This run uses the IHP SG13G2 PDK with a modified .lib file. The gates' delay, capacitance and power values were changed, so the results differ from those of the original IHP SG13G2. The other PDK files (.lef, .gds, wire RC) are unchanged.

**config.mk**
```make
export PLATFORM = ihp-sg13g2
export DESIGN_NAME = seq_ser_tx
export DESIGN_NICKNAME = d
export VERILOG_FILES = /design/src/rtl/seq_ser_tx_pkg.sv /design/src/rtl/seq_bit_cnt.sv /design/src/rtl/seq_ser_tx.sv
export SDC_FILE = /design/constraint.sdc
export NUM_CORES = 1
export LEC_CHECK = 0
export BUFFER_PORTS_ARGS = -buffer_cell sg13g2_buf_2
export CORE_MARGIN = 22
export CORE_UTILIZATION = 25
export DETAILED_ROUTE_END_ITERATION = 8
export GPL_TIMING_DRIVEN = 0
export LIB_FILES = /design/modified/sg13g2_stdcell_typ_1p20V_25C.lib
export PLACE_DENSITY_LB_ADDON = 0.08
export SKIP_CTS_REPAIR_TIMING = 1
export SYNTH_ARGS = -nofsm -noshare
export SYNTH_HDL_FRONTEND = slang
export SYNTH_SLANG_ARGS = --single-unit
```
**constraint.sdc**
```tcl
create_clock -name clk -period 1.9 [get_ports clk]
set_clock_uncertainty 0.2 [all_clocks]
set_input_delay 0.19 -clock clk [delete_from_list [all_inputs] [get_ports clk]]
set_output_delay 0.19 -clock clk [all_outputs]
set_load 0.01 [all_outputs]
```
**src/rtl/seq_ser_tx_pkg.sv**
```systemverilog
// Shared types for the serializer feeding the serial sequence detector.
// State encodings match the detector's state constants; 2'd3 is unused and recovers to S_IDLE.
package seq_ser_tx_pkg;
  typedef enum logic [1:0] {
    S_IDLE  = 2'd0,
    S_SHIFT = 2'd1,
    S_GAP   = 2'd2
  } seq_state_e;

  localparam int GAP_CW = 4;
endpackage

```
**src/rtl/seq_bit_cnt.sv**
```systemverilog
// Loadable down-counter that saturates at zero; tc flags count==0.
module seq_bit_cnt #(
  parameter int CW = 3
) (
  input  logic          clk,
  input  logic          reset,
  input  logic          load,
  input  logic [CW-1:0] load_val,
  input  logic          en,
  output logic          tc
);
  logic [CW-1:0] cnt;

  always_ff @(posedge clk or posedge reset) begin
    if (reset)                 cnt <= '0;
    else if (load)             cnt <= load_val;
    else if (en && cnt != '0)  cnt <= cnt - CW'(1);
  end

  assign tc = (cnt == '0);
endmodule

```
**src/rtl/seq_ser_tx.sv**
```systemverilog
// Parallel-in/serial-out stage: takes W-bit words on valid/ready and shifts them out
// one bit per clock on x, resting at IDLE_BIT between words.
module seq_ser_tx
  import seq_ser_tx_pkg::*;
#(
  parameter int   W         = 8,
  parameter bit   MSB_FIRST = 1'b1,
  parameter logic IDLE_BIT  = 1'b0,
  parameter int   GAP       = 0
) (
  input  logic         clk,
  input  logic         reset,
  input  logic [W-1:0] din,
  input  logic         din_valid,
  output logic         din_ready,
  output logic         x,
  output logic         x_valid,
  output logic         busy,
  output logic         word_done
);
  localparam int               CW     = $clog2(W);
  localparam logic [CW-1:0]    BIT_LD = CW'(W-1);
  localparam logic [GAP_CW-1:0] GAP_LD = (GAP > 0) ? GAP_CW'(GAP-1) : '0;

  seq_state_e   state, state_n;
  logic [W-1:0] sreg, sreg_n;
  logic         x_n, xv_n, rdy;
  logic         bit_load, bit_en, bit_tc;
  logic         gap_load, gap_en, gap_tc;

  // sreg holds only the bits not yet on x; the head bit goes straight to x on load
  logic         din_head, sreg_head;
  logic [W-1:0] din_rest, sreg_rest;
  assign din_head  = MSB_FIRST ? din[W-1]  : din[0];
  assign sreg_head = MSB_FIRST ? sreg[W-1] : sreg[0];
  assign din_rest  = MSB_FIRST ? {din[W-2:0], 1'b0}  : {1'b0, din[W-1:1]};
  assign sreg_rest = MSB_FIRST ? {sreg[W-2:0], 1'b0} : {1'b0, sreg[W-1:1]};

  seq_bit_cnt #(.CW(CW)) u_bit_cnt (
    .clk(clk), .reset(reset), .load(bit_load), .load_val(BIT_LD), .en(bit_en), .tc(bit_tc)
  );

  seq_bit_cnt #(.CW(GAP_CW)) u_gap_cnt (
    .clk(clk), .reset(reset), .load(gap_load), .load_val(GAP_LD), .en(gap_en), .tc(gap_tc)
  );

  always_ff @(posedge clk or posedge reset) begin
    if (reset) state <= S_IDLE;
    else       state <= state_n;
  end

  always_comb begin
    state_n  = state;
    sreg_n   = sreg;
    x_n      = IDLE_BIT;
    xv_n     = 1'b0;
    rdy      = 1'b0;
    bit_load = 1'b0;
    bit_en   = 1'b0;
    gap_load = 1'b0;
    gap_en   = 1'b0;
    case (state)
      S_IDLE: rdy = 1'b1;
      S_SHIFT: begin
        if (!bit_tc) begin
          x_n    = sreg_head;
          xv_n   = 1'b1;
          sreg_n = sreg_rest;
          bit_en = 1'b1;
        end else if (GAP == 0) begin
          rdy     = 1'b1;
          state_n = S_IDLE;
        end else begin
          state_n  = S_GAP;
          gap_load = 1'b1;
        end
      end
      S_GAP: begin
        gap_en = 1'b1;
        if (gap_tc) state_n = S_IDLE;
      end
      default: state_n = S_IDLE;
    endcase
    // an accepted word overrides whatever the state chose, giving back-to-back words when GAP==0
    if (rdy && din_valid) begin
      state_n  = S_SHIFT;
      sreg_n   = din_rest;
      x_n      = din_head;
      xv_n     = 1'b1;
      bit_load = 1'b1;
      gap_load = 1'b0;
    end
  end

  always_ff @(posedge clk or posedge reset) begin
    if (reset) begin
      sreg    <= '0;
      x       <= IDLE_BIT;
      x_valid <= 1'b0;
      busy    <= 1'b0;
    end else begin
      sreg    <= sreg_n;
      x       <= x_n;
      x_valid <= xv_n;
      busy    <= (state_n != S_IDLE);
    end
  end

  assign din_ready = rdy & ~reset;
  // state and count are both registered, so this lines up with the last bit on x
  assign word_done = (state == S_SHIFT) && bit_tc;
endmodule
```
**ihp-sg13g2_excerpts/config.mk**
```make
# Excerpt of ihp-sg13g2/config.mk
# The design's config.mk overrides what is set with ?=.
export DONT_USE_CELLS += \
sg13g2_lgcp_1 \
sg13g2_sighold \
sg13g2_slgcp_1 \
sg13g2_dfrbp_2
export IO_PLACER_V ?= Metal2
export IO_PLACER_H ?= Metal3
export CORE_MARGIN ?= 17.5
export PLACE_DENSITY ?= 0.65
export MIN_ROUTING_LAYER    ?= Metal2
export MAX_ROUTING_LAYER    ?= Metal5
```
**ihp-sg13g2_excerpts/tech.lef**
```lef
# Excerpt of ihp-sg13g2/lef/sg13g2_tech.lef
LAYER Metal2
  TYPE ROUTING ;
  DIRECTION VERTICAL ;
  PITCH 0.48 ;
  WIDTH 0.20 ;
END Metal2
LAYER Metal3
  TYPE ROUTING ;
  DIRECTION HORIZONTAL ;
  PITCH 0.42 ;
  WIDTH 0.20 ;
END Metal3
LAYER Metal4
  TYPE ROUTING ;
  DIRECTION VERTICAL ;
  PITCH 0.48 ;
  WIDTH 0.20 ;
END Metal4
LAYER Metal5
  TYPE ROUTING ;
  DIRECTION HORIZONTAL ;
  PITCH 0.42 ;
  WIDTH 0.20 ;
END Metal5
# Excerpt of ihp-sg13g2/lef/sg13g2_stdcell.lef
SITE CoreSite
  CLASS CORE ;
  SIZE 0.48 BY 3.78 ;
END CoreSite
```
**ihp-sg13g2_excerpts/setRC.tcl**
```tcl
# Excerpt of ihp-sg13g2/setRC.tcl
# kohm/um and pF/um, for estimates until the routed wires are extracted.
set_layer_rc -layer Metal2 -resistance 2.53519E-03 -capacitance 1.69121E-04
set_layer_rc -layer Metal3 -resistance 1.54329E-03 -capacitance 1.82832E-04
set_layer_rc -layer Metal4 -resistance 6.31424E-04 -capacitance 1.66454E-04
set_layer_rc -layer Metal5 -resistance 6.84051E-04 -capacitance 8.57431E-05
set_wire_rc -signal -resistance 2.07259E-03 -capacitance 1.73072E-04
set_wire_rc -clock -resistance 2.48603E-03 -capacitance 1.44812E-04
```
**ihp-sg13g2_excerpts/modified/cells.lib**
```liberty
/* modified .lib (not the original values) */
/* An excerpt, not the whole library; the values are the modified ones that the flow read. It holds,
   for a selection of cell families, the type with the most instances after synthesis (run 1). Some
   cells of the worst setup path after synthesis (run 1) are included. Some of that path's arcs have
   their delay table, with only the index points near the path's slews and loads. Where several
   tables fit an arc's edges, the slowest sets its delay; tables that set no delay on this path are
   left out. Further tables are examples, with their first few index points only. Other cells,
   attributes and tables are omitted. */
/* /design/modified/sg13g2_stdcell_typ_1p20V_25C.lib (modified) */
library (sg13g2_stdcell_typ_1p20V_25C) {
  delay_model : table_lookup;
  capacitive_load_unit (1,pf);
  leakage_power_unit : "1pW";
  time_unit : "1ns";
  voltage_unit : "1V";
  nom_voltage : 1.2;
  power_lut_template (POWER_7x7ds1) {
    variable_1 : input_transition_time;
    variable_2 : total_output_net_capacitance;
  }
  lu_table_template (TIMING_DELAY_7x7ds1) {
    variable_1 : input_net_transition;
    variable_2 : total_output_net_capacitance;
  }
  power_lut_template (passive_POWER_7x1ds1) {
    variable_1 : input_transition_time;
  }
  cell (sg13g2_a21oi_1) {
    area : 9.072;
    cell_leakage_power : 104.174;
    pin (Y) {
      direction : "output";
      function : "!((A1*A2)+B1)";
      max_capacitance : 0.3;
      timing () {
        related_pin : "A1";
        timing_sense : negative_unate;
        timing_type : combinational;
        cell_rise (TIMING_DELAY_7x7ds1) {
          index_1 ("0.0186, 0.0966");
          index_2 ("0.001, 0.0234");
          values ( \
            "0.0426883, 0.16262", \
            "0.0661095, 0.192157" \
          );
        }
      }
      internal_power () {
        related_pin : "B1";
        rise_power (POWER_7x7ds1) {
          index_1 ("0.0186, 0.0966");
          index_2 ("0.001, 0.0234");
          values ( \
            "0.00187406, 0.00224798", \
            "0.00182439, 0.00204001" \
          );
        }
      }
    }
    pin (A1) {
      direction : "input";
      capacitance : 0.00424963;
    }
    pin (A2) {
      direction : "input";
      capacitance : 0.00429978;
    }
    pin (B1) {
      direction : "input";
      capacitance : 0.00405839;
    }
  }
  cell (sg13g2_and2_1) {
    area : 9.072;
    cell_leakage_power : 149.995;
    pin (X) {
      direction : "output";
      function : "(A*B)";
      max_capacitance : 0.3;
      timing () {
        related_pin : "A";
        timing_sense : positive_unate;
        timing_type : combinational;
        cell_rise (TIMING_DELAY_7x7ds1) {
          index_1 ("0.0186, 0.0966");
          index_2 ("0.001, 0.0234, 0.039");
          values ( \
            "0.0682864, 0.139134, 0.184149", \
            "0.101442, 0.173292, 0.218228" \
          );
        }
      }
    }
    pin (A) {
      direction : "input";
      capacitance : 0.00266969;
    }
    pin (B) {
      direction : "input";
      capacitance : 0.00266293;
    }
  }
  cell (sg13g2_buf_16) {
    area : 45.36;
    cell_leakage_power : 2105.79;
    pin (X) {
      direction : "output";
      function : "A";
      max_capacitance : 4.8;
      timing () {
        related_pin : "A";
        timing_sense : positive_unate;
        timing_type : combinational;
        cell_fall (TIMING_DELAY_7x7ds1) {
          index_1 ("0.0966, 0.174");
          index_2 ("0.001, 0.3744, 0.624");
          values ( \
            "0.116182, 0.19475, 0.23612", \
            "0.144705, 0.225642, 0.267151" \
          );
        }
      }
    }
    pin (A) {
      direction : "input";
      capacitance : 0.0189254;
    }
  }
  cell (sg13g2_dfrbpq_1) {
    area : 48.9888;
    cell_leakage_power : 995.506;
    pin (Q) {
      direction : "output";
      function : "IQ";
      max_capacitance : 0.3;
      timing () {
        related_pin : "CLK";
        timing_sense : non_unate;
        timing_type : rising_edge;
        cell_fall (TIMING_DELAY_7x7ds1) {
          index_1 ("0.0186, 0.0966");
          index_2 ("0.001, 0.0234, 0.039");
          values ( \
            "0.245313, 0.332498, 0.387532", \
            "0.305111, 0.392496, 0.447749" \
          );
        }
      }
    }
    pin (CLK) {
      direction : "input";
      capacitance : 0.00337901;
      internal_power () {
        rise_power (passive_POWER_7x1ds1) {
          index_1 ("0.0186, 0.0966");
          values ( \
            "0.0133666, 0.0128992" \
          );
        }
      }
    }
    pin (D) {
      direction : "input";
      capacitance : 0.00173194;
    }
    pin (RESET_B) {
      direction : "input";
      capacitance : 0.00620573;
    }
    ff (IQ,IQN) {
      clear : "RESET_B'";
      clocked_on : "CLK";
      next_state : "D";
    }
  }
  cell (sg13g2_inv_1) {
    area : 5.4432;
    cell_leakage_power : 58.593;
    pin (Y) {
      direction : "output";
      function : "!(A)";
      max_capacitance : 0.3;
      timing () {
        related_pin : "A";
        timing_sense : negative_unate;
        timing_type : combinational;
        cell_rise (TIMING_DELAY_7x7ds1) {
          index_1 ("0.0186, 0.0966");
          index_2 ("0.001, 0.0234");
          values ( \
            "0.0259115, 0.10697", \
            "0.0501901, 0.160498" \
          );
        }
      }
    }
    pin (A) {
      direction : "input";
      capacitance : 0.00349829;
    }
  }
  cell (sg13g2_mux2_1) {
    area : 18.144;
    cell_leakage_power : 268.51;
    pin (X) {
      direction : "output";
      function : "(!S*A0)+(S*A1)";
      max_capacitance : 0.3;
      timing () {
        related_pin : "A0";
        timing_sense : positive_unate;
        timing_type : combinational;
        cell_rise (TIMING_DELAY_7x7ds1) {
          index_1 ("0.0186, 0.0966");
          index_2 ("0.001, 0.0234");
          values ( \
            "0.101091, 0.191455", \
            "0.146533, 0.237323" \
          );
        }
      }
    }
    pin (A0) {
      direction : "input";
      capacitance : 0.00297519;
    }
    pin (A1) {
      direction : "input";
      capacitance : 0.00308653;
    }
    pin (S) {
      direction : "input";
      capacitance : 0.00540383;
    }
  }
  cell (sg13g2_nand3_1) {
    area : 9.072;
    cell_leakage_power : 134.265;
    pin (Y) {
      direction : "output";
      function : "!(A*B*C)";
      max_capacitance : 0.3;
      timing () {
        related_pin : "C";
        timing_sense : negative_unate;
        timing_type : combinational;
        cell_fall (TIMING_DELAY_7x7ds1) {
          index_1 ("0.0186, 0.0966, 0.174");
          index_2 ("0.001, 0.0234");
          values ( \
            "0.0948708, 0.319572", \
            "0.137602, 0.371447", \
            "0.165816, 0.415304" \
          );
        }
      }
    }
    pin (A) {
      direction : "input";
      capacitance : 0.00322534;
    }
    pin (B) {
      direction : "input";
      capacitance : 0.00337063;
    }
    pin (C) {
      direction : "input";
      capacitance : 0.00333667;
    }
  }
  cell (sg13g2_nor2_1) {
    area : 7.2576;
    cell_leakage_power : 145.945;
    pin (Y) {
      direction : "output";
      function : "!(A+B)";
      max_capacitance : 0.3;
      internal_power () {
        related_pin : "B";
        rise_power (POWER_7x7ds1) {
          index_1 ("0.0186, 0.0966, 0.174");
          index_2 ("0.001, 0.0234, 0.039");
          values ( \
            "0.00199674, 0.00237021, 0.00237245", \
            "0.00192217, 0.00214379, 0.00217554", \
            "0.00205991, 0.00212402, 0.00214104" \
          );
        }
      }
    }
    pin (A) {
      direction : "input";
      capacitance : 0.00337515;
    }
    pin (B) {
      direction : "input";
      capacitance : 0.00324016;
    }
  }
  cell (sg13g2_nor3_2) {
    area : 16.3296;
    pin (Y) {
      direction : "output";
      function : "!(A+B+C)";
      max_capacitance : 0.6;
      timing () {
        related_pin : "C";
        timing_sense : negative_unate;
        timing_type : combinational;
        cell_rise (TIMING_DELAY_7x7ds1) {
          index_1 ("0.0186, 0.0966, 0.174, 0.3294");
          index_2 ("0.001, 0.0468, 0.078");
          values ( \
            "0.0407422, 0.223103, 0.343868", \
            "0.0611841, 0.248898, 0.370294", \
            "0.0737362, 0.275834, 0.39718", \
            "0.0909814, 0.328071, 0.453099" \
          );
        }
      }
    }
    pin (A) {
      direction : "input";
      capacitance : 0.00639326;
    }
    pin (B) {
      direction : "input";
      capacitance : 0.0063845;
    }
    pin (C) {
      direction : "input";
      capacitance : 0.00618475;
    }
  }
  cell (sg13g2_o21ai_1) {
    area : 9.072;
    cell_leakage_power : 193.759;
    pin (Y) {
      direction : "output";
      function : "!((A1+A2)*B1)";
      max_capacitance : 0.3;
      timing () {
        related_pin : "B1";
        timing_sense : negative_unate;
        timing_type : combinational;
        when : "(!A1 * A2)";
        cell_rise (TIMING_DELAY_7x7ds1) {
          index_1 ("0.0186, 0.0966, 0.174");
          index_2 ("0.001, 0.0234");
          values ( \
            "0.0435108, 0.172413", \
            "0.0829867, 0.244445", \
            "0.10377, 0.304527" \
          );
        }
      }
    }
    pin (A1) {
      direction : "input";
      capacitance : 0.00404586;
    }
    pin (A2) {
      direction : "input";
      capacitance : 0.00400872;
    }
    pin (B1) {
      direction : "input";
      capacitance : 0.00385156;
    }
  }
  cell (sg13g2_or3_2) {
    area : 14.5152;
    cell_leakage_power : 320.324;
    pin (X) {
      direction : "output";
      function : "(A+B+C)";
      max_capacitance : 0.6;
      timing () {
        related_pin : "A";
        timing_sense : positive_unate;
        timing_type : combinational;
        cell_rise (TIMING_DELAY_7x7ds1) {
          index_1 ("0.0186, 0.0966");
          index_2 ("0.001, 0.0468, 0.078");
          values ( \
            "0.111703, 0.222189, 0.288079", \
            "0.177368, 0.288913, 0.354614" \
          );
        }
      }
    }
    pin (A) {
      direction : "input";
      capacitance : 0.00346482;
    }
    pin (B) {
      direction : "input";
      capacitance : 0.00337886;
    }
    pin (C) {
      direction : "input";
      capacitance : 0.00321159;
    }
  }
  cell (sg13g2_xor2_1) {
    area : 14.5152;
    cell_leakage_power : 343.76;
    pin (X) {
      direction : "output";
      function : "(A^B)";
      max_capacitance : 0.3;
      timing () {
        related_pin : "A";
        timing_sense : non_unate;
        timing_type : combinational;
        cell_rise (TIMING_DELAY_7x7ds1) {
          index_1 ("0.0186, 0.0966");
          index_2 ("0.001, 0.0234");
          values ( \
            "0.0522663, 0.169694", \
            "0.0777322, 0.199153" \
          );
        }
      }
    }
    pin (A) {
      direction : "input";
      capacitance : 0.00603253;
    }
    pin (B) {
      direction : "input";
      capacitance : 0.00539239;
    }
  }
}
```
(results with the modified .lib)
Word-level counts from Yosys, hierarchy flattened. Cells that the tools add are included.

Bitwise logic cells: 2. $add $sub $neg: 2. Reductions and logical operators: 13. Equality and inequality tests: 3. Muxes and demuxes: 19.

Operator list (count): 8-bit two-way mux (3); 1-bit two-way mux (9); 2-bit two-way mux (3); 3-bit two-way mux (2); 2-bit one-hot mux with 3 select lines (1); 2-bit nonzero test (3); 1-bit logical AND (4); 4-bit zero test (1); 4-bit nonzero test (1); 4-bit by 1-bit subtractor with 4-bit output (second input constant) (1); 3-bit zero test (1); 3-bit nonzero test (1); 3-bit by 1-bit subtractor with 3-bit output (second input constant) (1); 2-bit by 1-bit == test with 1-bit output (second input constant) (1); 2-bit == test (second input constant) (1); 2-bit zero test (1); 2-bit by 1-bit inequality test with 1-bit output (second input constant) (1); 1-bit one-hot mux with 2 select lines (1); 2-bit AND reduction (1); 1-bit AND (1); 1-bit NOT (1).

Register bits after elaboration: 20. Output and inout bits: 5. Input bits: 11. Logic and storage cells: 46.

Logic depth before layout (Yosys ltp). Gate-level depths: netlist (run 1).

Depth after elaboration: 6. Gate-level depth with buffers: 5. Mapped depth without buffers: 4.

Cells and area by module. A second synthesis (run 1) with hierarchy kept.

Cell total of the unflattened synthesis: 114. Area total of the unflattened synthesis: 1821.3 sq um.

By module, submodules not included: seq_ser_tx (cells an instance 68, area each 1110.1 sq um, times used 1, sequential area each 538.9 sq um); seq_bit_cnt at u_gap_cnt (cells an instance 28, area each 420.9 sq um, times used 1, sequential area each 196.0 sq um); seq_bit_cnt at u_bit_cnt (cells an instance 18, area each 290.3 sq um, times used 1, sequential area each 147.0 sq um).

Worst setup path after synthesis (run 1). No wires, ideal clock.

Kind: register to register. From: register state[0]. To: register u_gap_cnt.cnt[2]. Clock period less this slack: 1.484 ns. Data arrival time: 1.060 ns. Stages on the path, launching flop included: 6. Setup time: 0.224 ns. Buffers on the path: 1. Required time: 1.476 ns. Path slack: 0.416 ns. Cell sequence: dfrbpq_1 buf_16 nand2b_2 nor3_2 nand3_1 o21ai_1.

Cells in the longest elaborated chain, start to end: 3.

Ends and longest elaborated chain: from (decl) (RTL line seq_ser_tx.sv:25) `seq_state_e state, state_n;`; from (signal assigned) (RTL line seq_ser_tx.sv:49) `else state <= state_n;`; 2-bit == test (RTL line seq_ser_tx.sv:62) `case (state)`; 1-bit two-way mux (RTL line seq_ser_tx.sv:62); 1-bit logical AND (RTL line seq_bit_cnt.sv:17) `else if (en && cnt != '0) cnt <= cnt - CW'(1);`; to (signal assigned) (RTL line seq_bit_cnt.sv:16) `else if (load) cnt <= load_val;`; to (signal assigned) (RTL line seq_bit_cnt.sv:17); to (decl) (RTL line seq_bit_cnt.sv:12) `logic [CW-1:0] cnt;`.

Every way passes these cells. A chain may end at the register's enable or synchronous reset.

Worst setup path in the final report (run 1). Ends and elaborated chain as after synthesis.

The excerpt's cells in the synthesized netlist (run 1).
Cells by type: nor2_1 (count 26, area of all instances 188.7 sq um); dfrbpq_1 (count 18, area of all instances 881.8 sq um); a21oi_1 (count 5, area of all instances 45.4 sq um); inv_1 (count 5, area of all instances 27.2 sq um); nand3_1 (count 3, area of all instances 27.2 sq um); o21ai_1 (count 3, area of all instances 27.2 sq um); nor3_2 (count 2, area of all instances 32.7 sq um); buf_16 (count 1, area of all instances 45.4 sq um); mux2_1 (count 1, area of all instances 18.1 sq um); or3_2 (count 1, area of all instances 14.5 sq um); xor2_1 (count 1, area of all instances 14.5 sq um); and2_1 (count 1, area of all instances 9.1 sq um); other types (12) (count 22, area of all instances 235.8 sq um); all cells (count 89, area of all instances 1567.6 sq um).

Cell delays on the worst setup path before layout (run 1). No wires, ideal clock.

Kind: register to register. Clock arrival at the launching flip-flop: 0.0000 ns.

Arc by arc: dfrbpq_1 (timing arc CLK to Q, edges rise to fall, input slew 0.0000 ns, fanout 2, load capacitance 0.0286 pF, cell delay 0.3366 ns, arrival at the output 0.3366 ns); buf_16 (timing arc A to X, edges fall to fall, input slew 0.1497 ns, fanout 9, load capacitance 0.0345 pF, cell delay 0.1430 ns, arrival at the output 0.4795 ns); nand2b_2 (timing arc A_N to Y, edges fall to fall, input slew 0.0320 ns, fanout 4, load capacitance 0.0167 pF, cell delay 0.2097 ns, arrival at the output 0.6892 ns); nor3_2 (timing arc C to Y, edges fall to rise, input slew 0.1069 ns, fanout 3, load capacitance 0.0121 pF, cell delay 0.1087 ns, arrival at the output 0.7979 ns); nand3_1 (timing arc C to Y, edges rise to fall, input slew 0.1075 ns, fanout 1, load capacitance 0.0037 pF, cell delay 0.1705 ns, arrival at the output 0.9684 ns); o21ai_1 (timing arc B1 to Y, edges fall to rise, input slew 0.1080 ns, fanout 1, load capacitance 0.0017 pF, cell delay 0.0914 ns, arrival at the output 1.0598 ns).

Data arrival time: 1.0598 ns. Required time: 1.4763 ns. Path slack: 0.4165 ns.

(results with the modified .lib)
==> results.py, run 1 <==
metrics = {
    "worst_setup_path": {
        "cp.arrival_ns": 1.59,
        "worstSetupPathType": "reg -> reg",
        "path_max_fanout": 8,
        "worstSetupStartpointType": "flip-flop",
        "required_ns": 1.69,
        "worstSetupEndpointType": "flip-flop",
    },
    "sta": {
        "slew_headroom_pct": 88.0,
        "whs_ns": 0.0228,
        "fin_ws_ns": 0.0961,
        "slew_violations": 0,
        "finalCriticalPeriod_ns": 1.80,
        "setup_viol_count_final": 0,
        "timing.fmax_mhz": 554,
        "fin_tns_setup_ns": 0,
        "grt_setup_unrepaired": "no",
        "finalCritPeriodShare_pct": 94.9,
        "hold_violations": 0,
        "drv_fanout": 0,
        "tightest_slew_ns": 0.301,
    },
    "die": {
        "die_h_um": 123,
        "die_width_um": 123,
        "rows": 20,
        "initial_core_util_pct": 26.3,
        "die_area_um2": 15200,
        "coreArea_um2": 5950,
        "tap_cells": 0,
        "ioPinCount": 16,
    },
    "power_and_ir_drop": {
        "power_switching_w": 0.000346,
        "p_leak_nw": 313,
        "powerDensity_nw_per_um2": 741,
        "ir_drop_v": 0.00449,
        "seqPwrFrac_pct": 62.8,
        "p_comb_share_pct": 24.2,
        "power.share.clock_pct": 13.1,
        "p_int_w": 0.00108,
        "swShare_pct": 24.2,
    },
    "cells_and_area": {
        "fin_area_um2": 1930,
        "drive_above_1_share_pct": 22.8,
        "layout.nets": 134,
        "stdcell_count": 123,
        "area_delta_synth_final_pct": 23.1,
        "diodes": 0,
    },
    "placed_design": {
        "dp_cells": 110,
        "placed_cell_area_um2": 1750,
        "hpwl_um": 2020,
        "gp_congestion": 0.486,
        "io_buffers": 15,
        "place_ws_ns": 0.101,
    },
    "global_route": {
        "antenna_found_initial": 0,
        "grt_pass1_vias": 694,
        "grt-ovfl-total": 0,
        "grt_pass1_wl_um": 4290,
        "grt.total_usage_pct": 2.68,
        "grt_max_degree": 9,
    },
    "clock_network": {
        "tritoncts": "done",
        "cts-root-buf": "buf_4",
        "cts_buffers": 5,
        "clk_pin_slew_ns": 0.05,
        "clock_latency_ns": 0.23,
        "cts_sinks": 18,
        "h-tree-depth": 2,
        "clock_path_buffers": 2,
    },
    "min_path": {
        "hp-class": "in -> reg",
    },
    "synthesis": {
        "seq_area_frac_synth_pct": 56.3,
        "yosys_warnings": 1,
        "syn_inst": 89,
        "synth.area.top_cells": "dfrbpq_1, nor2_1, nor3_1, a21oi_1, buf_16",
        "netlist_area_um2": 1570,
        "postSynthAreaPerCell_um2": 17.6,
        "ys_ff_latch": 18,
        "synth.most_common_cell": "nor2_1",
        "synth_top_area_share_pct": 56.3,
        "syn_nets": 100,
        "synthFlopType": "dfrbpq_1",
        "synth_common_cells": "nor2_1, dfrbpq_1, nor3_1",
        "synth_top_area_cell": "dfrbpq_1",
        "synthDistinctLibCells": 24,
    },
    "status": {
        "outcome": "finished clean",
    },
    "detailed_routing": {
        "viasPerCell": 5.43,
        "metal2_length_um": 1560,
        "wl_per_cell_um": 22.7,
        "antenna_left": 0,
        "vias": 668,
        "wl_metal4_um": 0,
        "wirelength_um": 2790,
        "drc": 0,
        "first_pass_iters": 2,
        "wl_metal3_um": 1240,
        "first_iter_violations": 29,
    },
    "run": {
        "cap_violations": 0,
    },
}
## layout make-up
cell class / count / area (um2)
inverters: 5 / 27.2
flip-flops and latches: 18 / 882
clock inverters: 2 / 10.9
repair buffers: 27 / 279
fillers: 397 / 4020
multi-input cells: 64 / 590
clock buffers: 5 / 72.6
plain buffers: 2 / 68.9
## per-stage QoR
step / utilization [%] / power (W)
after floorplan: - / 0.00114
after global placement: 28.6 / 0.00124
after detailed placement: 29.4 / 0.00125
after CTS: 30.8 / 0.00144
after global routing: 32.4 / 0.00151
final: 32.4 / 0.00143
## power groups by stage
stage | combinational (W) | sequential [W] | clock, W
after detailed placement | 0.000344 | 0.000907 | 0
after global routing | 0.000389 | 0.000908 | 0.000208
after global placement | 0.000335 | 0.000908 | 0
final | 0.000345 | 0.000898 | 0.000187
after floorplan | 0.000241 | 0.000901 | 0
after CTS | 0.000346 | 0.000898 | 0.000193
## routing by layer
metal	vias to the layer above	global-route usage (%)	part of all wire, %
Metal1	379	-	-
Metal2	289	6.46	56
Metal3	0	4.50	44
Metal4	0	0	0
Metal5	-	0	0
## critical path, cell delays in order (launching register included)
cell and delay [ns]:
dfrbpq_1 0.35, buf_16 0.13, buf_2 0.14, nand2b_2 0.27
nor3_2 0.14, nand3_1 0.20, o21ai_1 0.13
## layout by cell type (no fill, tap or decap), types with 5 or more instances in the layout
master and count:
a21oi_1 5, nor3_1 7, dlygate4sd3_1 6, buf_2 16, buf_1 5, inv_1 7, buf_4 5, nor2_1 26
dfrbpq_1 18
## state kept, by name, summed over array words and instances, names as in the netlist
name,count
state,2
x,1
busy,1
u_bit_cnt.cnt,3
u_gap_cnt.cnt,4
sreg,7
## logic make-up (layout without fill, tap and decap cells)
family	count (synthesis)	count (layout)	share of synthesized area [%]
AND/OR/NAND/NOR	51	51	28.6
buffers and inverters	7	41	6.13
multiplexers	1	1	1.16
XOR/XNOR	1	1	0.926
AO/OA/AOI/OAI	11	11	6.94
flip-flops	18	18	56.3
## final timing paths
check                                               endpoint           startpoint  cells past startpoint  slack [ns]
worst max-delay path            u_gap_cnt.cnt[2]$_DFFE_PP0P_   state[0]$_DFF_PP0_                      6         0.1
worst min-delay path                             x$_DFF_PP0_               din[7]                      3        0.02
worst max register to register  u_gap_cnt.cnt[2]$_DFFE_PP0P_   state[0]$_DFF_PP0_                      6         0.1
worst min register to register           sreg[3]$_DFFE_PP0P_  sreg[2]$_DFFE_PP0P_                      2        0.24
max in group asynchronous                sreg[2]$_DFFE_PP0P_                reset                      4        0.85
min in group asynchronous                        x$_DFF_PP0_                reset                      3        0.23
No activity file was read; power rests on OpenSTA's default activity.
==> run 2, diff against run 1 <==
Settings changed: CORE_UTILIZATION 25 to 30.
(results with the modified .lib)
==> run 2 against run 1 <==
Effect of this change:
- global-route usage rose by 0.48 points
- final area rose by 0.47%
- sequential power rose by 0.6%
- clock power barely moved
- first-iteration DRC count fell by 10%
- routed wire length fell by 1.0%
==> results.py, run 2 (same netlist as run 1, synthesis figures left out) <==
metrics = {
    "clock_network": {
        "cts_buffers": 5,
        "cts_sinks": 18,
        "clock_path_buffers": 2,
        "clock_latency_ns": 0.23,
        "cts-root-buf": "buf_4",
        "h-tree-depth": 2,
        "clk_pin_slew_ns": 0.05,
        "tritoncts": "done",
    },
    "cells_and_area": {
        "utilization_pct": 39.6,
        "diodes": 0,
        "area_delta_synth_final_pct": 23.7,
        "layout_common_cells": "nor2_1, dfrbpq_1, buf_2",
        "layout.nets": 135,
        "n_fill_cell": 317,
        "top_regs": "sreg (7), u_gap_cnt.cnt (4), u_bit_cnt.cnt (3)",
        "layout_commonest_cell": "nor2_1",
        "drive_above_1_share_pct": 23.4,
        "multiInputGateArea_um2": 590,
        "largest_reg_flops": 7,
        "register_area_um2": 884,
        "regMostFlops": "sreg",
    },
    "placed_design": {
        "io_buffers": 15,
        "gp_congestion": 0.512,
        "hpwl_um": 2010,
        "place_ws_ns": 0.0797,
    },
    "worst_setup_path": {
        "path_max_fanout": 8,
        "required_ns": 1.71,
        "critPathMaxStageDelay_ns": 0.34,
        "worstSetupStartpointType": "flip-flop",
        "path_buf_inv": 2,
        "crit_path_top_delay_cell": "dfrbpq_2",
        "critical_path.top_delay_family": "simple AND/OR/NAND/NOR gates",
        "r2r_slack_ns": 0.17,
        "worstSetupPathType": "reg -> reg",
        "cp.arrival_ns": 1.54,
        "path_cells": "buf_16, buf_1, nand2b_2, nor3_2, nand3_1, o21ai_1",
        "worstSetupEndpointType": "flip-flop",
    },
    "sta": {
        "timing.fmax_mhz": 577,
        "fin_tns_setup_ns": 0,
        "hold_violations": 0,
        "finalCriticalPeriod_ns": 1.73,
        "fin_ws_ns": 0.168,
        "tightest_slew_ns": 0.315,
        "finalCritPeriodShare_pct": 91.2,
        "slew_violations": 0,
        "setup_viol_count_final": 0,
        "slew_headroom_pct": 87.5,
        "drv_fanout": 0,
        "grt_setup_unrepaired": "no",
    },
    "power_and_ir_drop": {
        "swShare_pct": 24.2,
        "ir_drop_v": 0.00483,
        "p_comb_share_pct": 23.8,
        "p_int_w": 0.00109,
        "powerDensity_nw_per_um2": 738,
        "p_leak_nw": 236,
        "power_switching_w": 0.000346,
        "seqPwrFrac_pct": 63.0,
        "power.share.clock_pct": 13.2,
    },
    "die": {
        "ioPinCount": 16,
        "tap_cells": 0,
        "coreArea_um2": 4900,
        "die_h_um": 116,
        "initial_core_util_pct": 32.0,
        "die_width_um": 116,
        "die_area_um2": 13500,
        "rows": 18,
    },
    "min_path": {
        "hp-class": "in -> reg",
    },
    "status": {
        "outcome": "finished clean",
    },
    "detailed_routing": {
        "wirelength_um": 2770,
        "drc": 0,
        "antenna_left": 0,
        "vias": 691,
        "first_iter_violations": 26,
        "first_pass_iters": 4,
        "viasPerCell": 5.57,
        "wl_per_cell_um": 22.3,
    },
    "global_route": {
        "grt_pass1_wl_um": 4530,
        "grt_max_degree": 9,
        "grt.total_usage_pct": 3.16,
        "antenna_found_initial": 0,
        "grt-ovfl-total": 0,
        "grt_pass1_vias": 704,
    },
    "run": {
        "cap_violations": 0,
    },
}
-- run 2: cell types whose count changed in the layout (fill, tap and decap cells not counted) --
| cell | before | now |
|---|---|---|
| buf_1 | 5 | 6 |
| dfrbpq_1 | 18 | 17 |
| dfrbpq_2 | 0 | 1 |
-- run 2: path summary, 6_finish.rpt --
path	startpoint	depth (start not counted)	endpoint
worst max register to register	state[0]$_DFF_PP0_	6	u_gap_cnt.cnt[2]$_DFFE_PP0P_
worst min-delay path	din[7]	3	x$_DFF_PP0_
worst min register to register	sreg[1]$_DFFE_PP0P_	2	sreg[2]$_DFFE_PP0P_
worst max-delay path	state[0]$_DFF_PP0_	6	u_gap_cnt.cnt[2]$_DFFE_PP0P_
max in group asynchronous	reset	4	sreg[1]$_DFFE_PP0P_
min in group asynchronous	reset	2	x$_DFF_PP0_
-- run 2: cell type report --
cell class	count	share of cell area (%)
Sequential cell	18	45.6
Multi-Input combinational cell	64	30.4
Timing Repair Buffer	28	14.8
Clock buffer	5	3.74
Buffer	2	3.55
Inverter	5	1.40
Clock inverter	2	0.561
-- run 2: power by group through the flow --
stage,logic (W),registers (W),clock network [W]
CTS,0.000340,0.000902,0.000196
global placement,0.000328,0.000908,0
detailed placement,0.000341,0.000910,0
global route,0.000386,0.000917,0.000212
finish,0.000341,0.000903,0.000188
floorplan,0.000241,0.000901,0
-- run 2: metal layers --
metal / GRT usage (%) / routed length, um
Metal5: 0 / 0
Metal2: 7.21 / 1390
Metal3: 5.62 / 1350
Metal4: 0 / 25
-- run 2: through the flow --
step	hold slack (ns)	power, W	cell area [um2]	instances
2_1_floorplan	0.126	0.00114	1570	89
3_3_place_gp	0.205	0.00124	1700	104
3_5_place_dp	0.206	0.00125	1740	109
4_1_cts	-0.0487	0.00144	1820	116
5_1_grt	0.0311	0.00152	1940	124
6_report	0.0150	0.00143	1940	124
-- run 2: tightest hold or removal path: cells and delay by family --
kind                   cells  cell delay, ns
buffers and inverters      1            0.07
AND/OR/NAND/NOR            1            0.07
AO/OA/AOI/OAI              1            0.06
==> run 3, diff against run 2 <==
Settings changed: ABC_AREA set to 1.
(results with the modified .lib)
==> run 3 against run 2 <==
Effect of this change:
- flip-flop and latch count is the same
- total power shrank 2.9%
- largest power group unchanged
- critical path depth grew 5
- core utilization shrank 3.1 points
- critical path type unchanged
==> results.py, run 3 <==
metrics = {
    "global_route": {
        "grt.total_usage_pct": 3.40,
        "grt_pass1_wl_um": 5030,
        "grt_max_degree": 9,
        "grt_pass1_vias": 783,
        "antenna_found_initial": 0,
        "grt-ovfl-total": 0,
    },
    "detailed_routing": {
        "viasPerCell": 5.32,
        "first_pass_iters": 4,
        "first_iter_violations": 37,
        "wl_per_cell_um": 21.8,
        "wirelength_um": 3010,
        "antenna_left": 0,
        "drc": 0,
        "vias": 734,
    },
    "die": {
        "die_width_um": 118,
        "die_area_um2": 14000,
        "coreArea_um2": 5310,
        "initial_core_util_pct": 31.3,
        "tap_cells": 0,
        "ioPinCount": 16,
        "die_h_um": 118,
        "rows": 19,
    },
    "worst_setup_path": {
        "cp.arrival_ns": 1.55,
        "worstSetupEndpointType": "flip-flop",
        "path_max_fanout": 8,
        "cpMostUsedCell": "nor2_2",
        "required_ns": 1.74,
        "path_cells": "inv_2, nor2_2, inv_2, nor2_2, nor2_2, buf_2, inv_8, buf_2, nor2_2, inv_1, nor2b_1",
        "worstSetupStartpointType": "flip-flop",
        "worstSetupPathType": "reg -> reg",
        "r2r_start": "state[0]$_DFF_PP0_",
        "critPathMaxStageDelay_ns": 0.39,
        "reg2regPathDepth": 11,
        "r2r_slack_ns": 0.20,
        "crit_path_top_delay_cell": "dfrbpq_1",
        "r2r-end": "sreg[2]$_DFFE_PP0P_",
        "critPathLaunch": "state[0]$_DFF_PP0_",
        "crit_end": "sreg[2]$_DFFE_PP0P_",
    },
    "min_path": {
        "hold_path_startpoint": "din[0]",
        "hp-class": "in -> reg",
    },
    "synthesis": {
        "postSynthAreaPerCell_um2": 15.1,
        "synth.most_common_cell": "inv_1",
        "synth.area.top_cells": "dfrbpq_1, inv_1, nor2b_1, nor3_1, nor2_2",
        "seq_area_frac_synth_pct": 53.0,
        "synthFlopType": "dfrbpq_1",
        "ys_ff_latch": 18,
        "syn_nets": 121,
        "syn_inst": 110,
        "netlist_area_um2": 1660,
        "yosys_warnings": 1,
        "synth_top_area_share_pct": 53.0,
        "synth_common_cells": "inv_1, dfrbpq_1, nor2b_1",
        "synthDistinctLibCells": 16,
        "synth_top_area_cell": "dfrbpq_1",
    },
    "cells_and_area": {
        "largest_reg_flops": 7,
        "diodes": 0,
        "top_regs": "sreg (7), u_gap_cnt.cnt (4), u_bit_cnt.cnt (3)",
        "drive_above_1_share_pct": 27.5,
        "regMostFlops": "sreg",
        "utilization_pct": 36.5,
        "area_delta_synth_final_pct": 16.6,
        "layout_common_cells": "inv_1, dfrbpq_1, buf_2",
        "layout_commonest_cell": "inv_1",
        "layout.nets": 149,
        "multiInputGateArea_um2": 601,
        "n_fill_cell": 371,
        "register_area_um2": 882,
    },
    "sta": {
        "timing.fmax_mhz": 587,
        "tightest_slew_ns": 0.330,
        "whs_ns": 0.00874,
        "fin_ws_ns": 0.196,
        "finalCritPeriodShare_pct": 89.7,
        "setup_viol_count_final": 0,
        "slew_headroom_pct": 86.8,
        "grt_setup_unrepaired": "no",
        "hold_violations": 0,
        "finalCriticalPeriod_ns": 1.70,
        "slew_violations": 0,
        "drv_fanout": 0,
    },
    "clock_network": {
        "clock_path_buffers": 2,
        "clock_latency_ns": 0.23,
        "clk_pin_slew_ns": 0.05,
        "tritoncts": "done",
        "cts_buffers": 5,
        "cts_sinks": 18,
        "cts-root-buf": "buf_4",
        "h-tree-depth": 2,
    },
    "placed_design": {
        "io_buffers": 15,
        "hpwl_um": 2160,
        "gp_congestion": 0.494,
        "place_ws_ns": 0.0243,
    },
    "power_and_ir_drop": {
        "p_leak_nw": 257,
        "ir_drop_v": 0.00271,
        "powerDensity_nw_per_um2": 717,
    },
    "run": {
        "cap_violations": 0,
    },
    "status": {
        "outcome": "finished clean",
    },
}
==> run 3: worst min-delay path by stage <==
stage | endpoint | slack, ns | cells past startpoint
2_1_floorplan | x$_DFF_PP0_ | 0.14 | 2
5_1_grt | sreg[1]$_DFFE_PP0P_ | 0.008 | 3
4_1_cts | x$_DFF_PP0_ | -0.02 | 3
3_5_place_dp | u_gap_cnt.cnt[3]$_DFFE_PP0P_ | 0.22 | 2
6_report | sreg[1]$_DFFE_PP0P_ | 0.009 | 3
3_3_place_gp | u_gap_cnt.cnt[3]$_DFFE_PP0P_ | 0.21 | 2
==> run 3: cell type report <==
type / count / area share (%)
clock buffers: 5 / 3.74
clock inverters: 2 / 0.561
inverters: 30 / 9.35
multi-input cells: 62 / 31.0
flip-flops and latches: 18 / 45.5
repair buffers: 21 / 9.92
==> run 3: per-layer routing <==
layer | up-vias | routed length, um | track usage [%]
Metal1 | 407 | - | -
Metal2 | 316 | 1660 | 8.99
Metal3 | 11 | 1290 | 5.10
Metal4 | 0 | 62 | 0
Metal5 | - | 0 | 0
==> run 3: cells by family (layout without fill, tap and decap cells) <==
group                     count (synthesis)  after routing  synth area share (%)
AOI/OAI and AO/OA                         8              8                  4.58
xor gates and xnor gates                  3              3                  2.62
buffers and inverters                    30             58                  10.9
DFF                                      18             18                  53.0
and+or+nand+nor                          51             51                  28.9
==> run 3: worst max-delay path, delay by kind of cell (launching register included) <==
kind / cells / cell delay [ns]
buf+inv: 6 / 0.59
simple gates: 5 / 0.34
flops: 1 / 0.39
==> run 3: power breakdown <==
part	total [W]	internal, W	switching [W]
Clock	0.000192	0.0000851	0.000107
Sequential	0.000864	0.000814	0.0000506
Combinational	0.000335	0.000137	0.000197
==> run 3: through the flow <==
stage / setup TNS (ns) / power (W) / instances / instance area (um2)
5_1_grt: 0 / 0.00147 / 138 / 1940
4_1_cts: -0.0519 / 0.00140 / 137 / 1920
2_1_floorplan: 0 / 0.00111 / 110 / 1660
6_report: 0 / 0.00139 / 138 / 1940
3_3_place_gp: 0 / 0.00120 / 125 / 1800
3_5_place_dp: 0 / 0.00121 / 130 / 1840
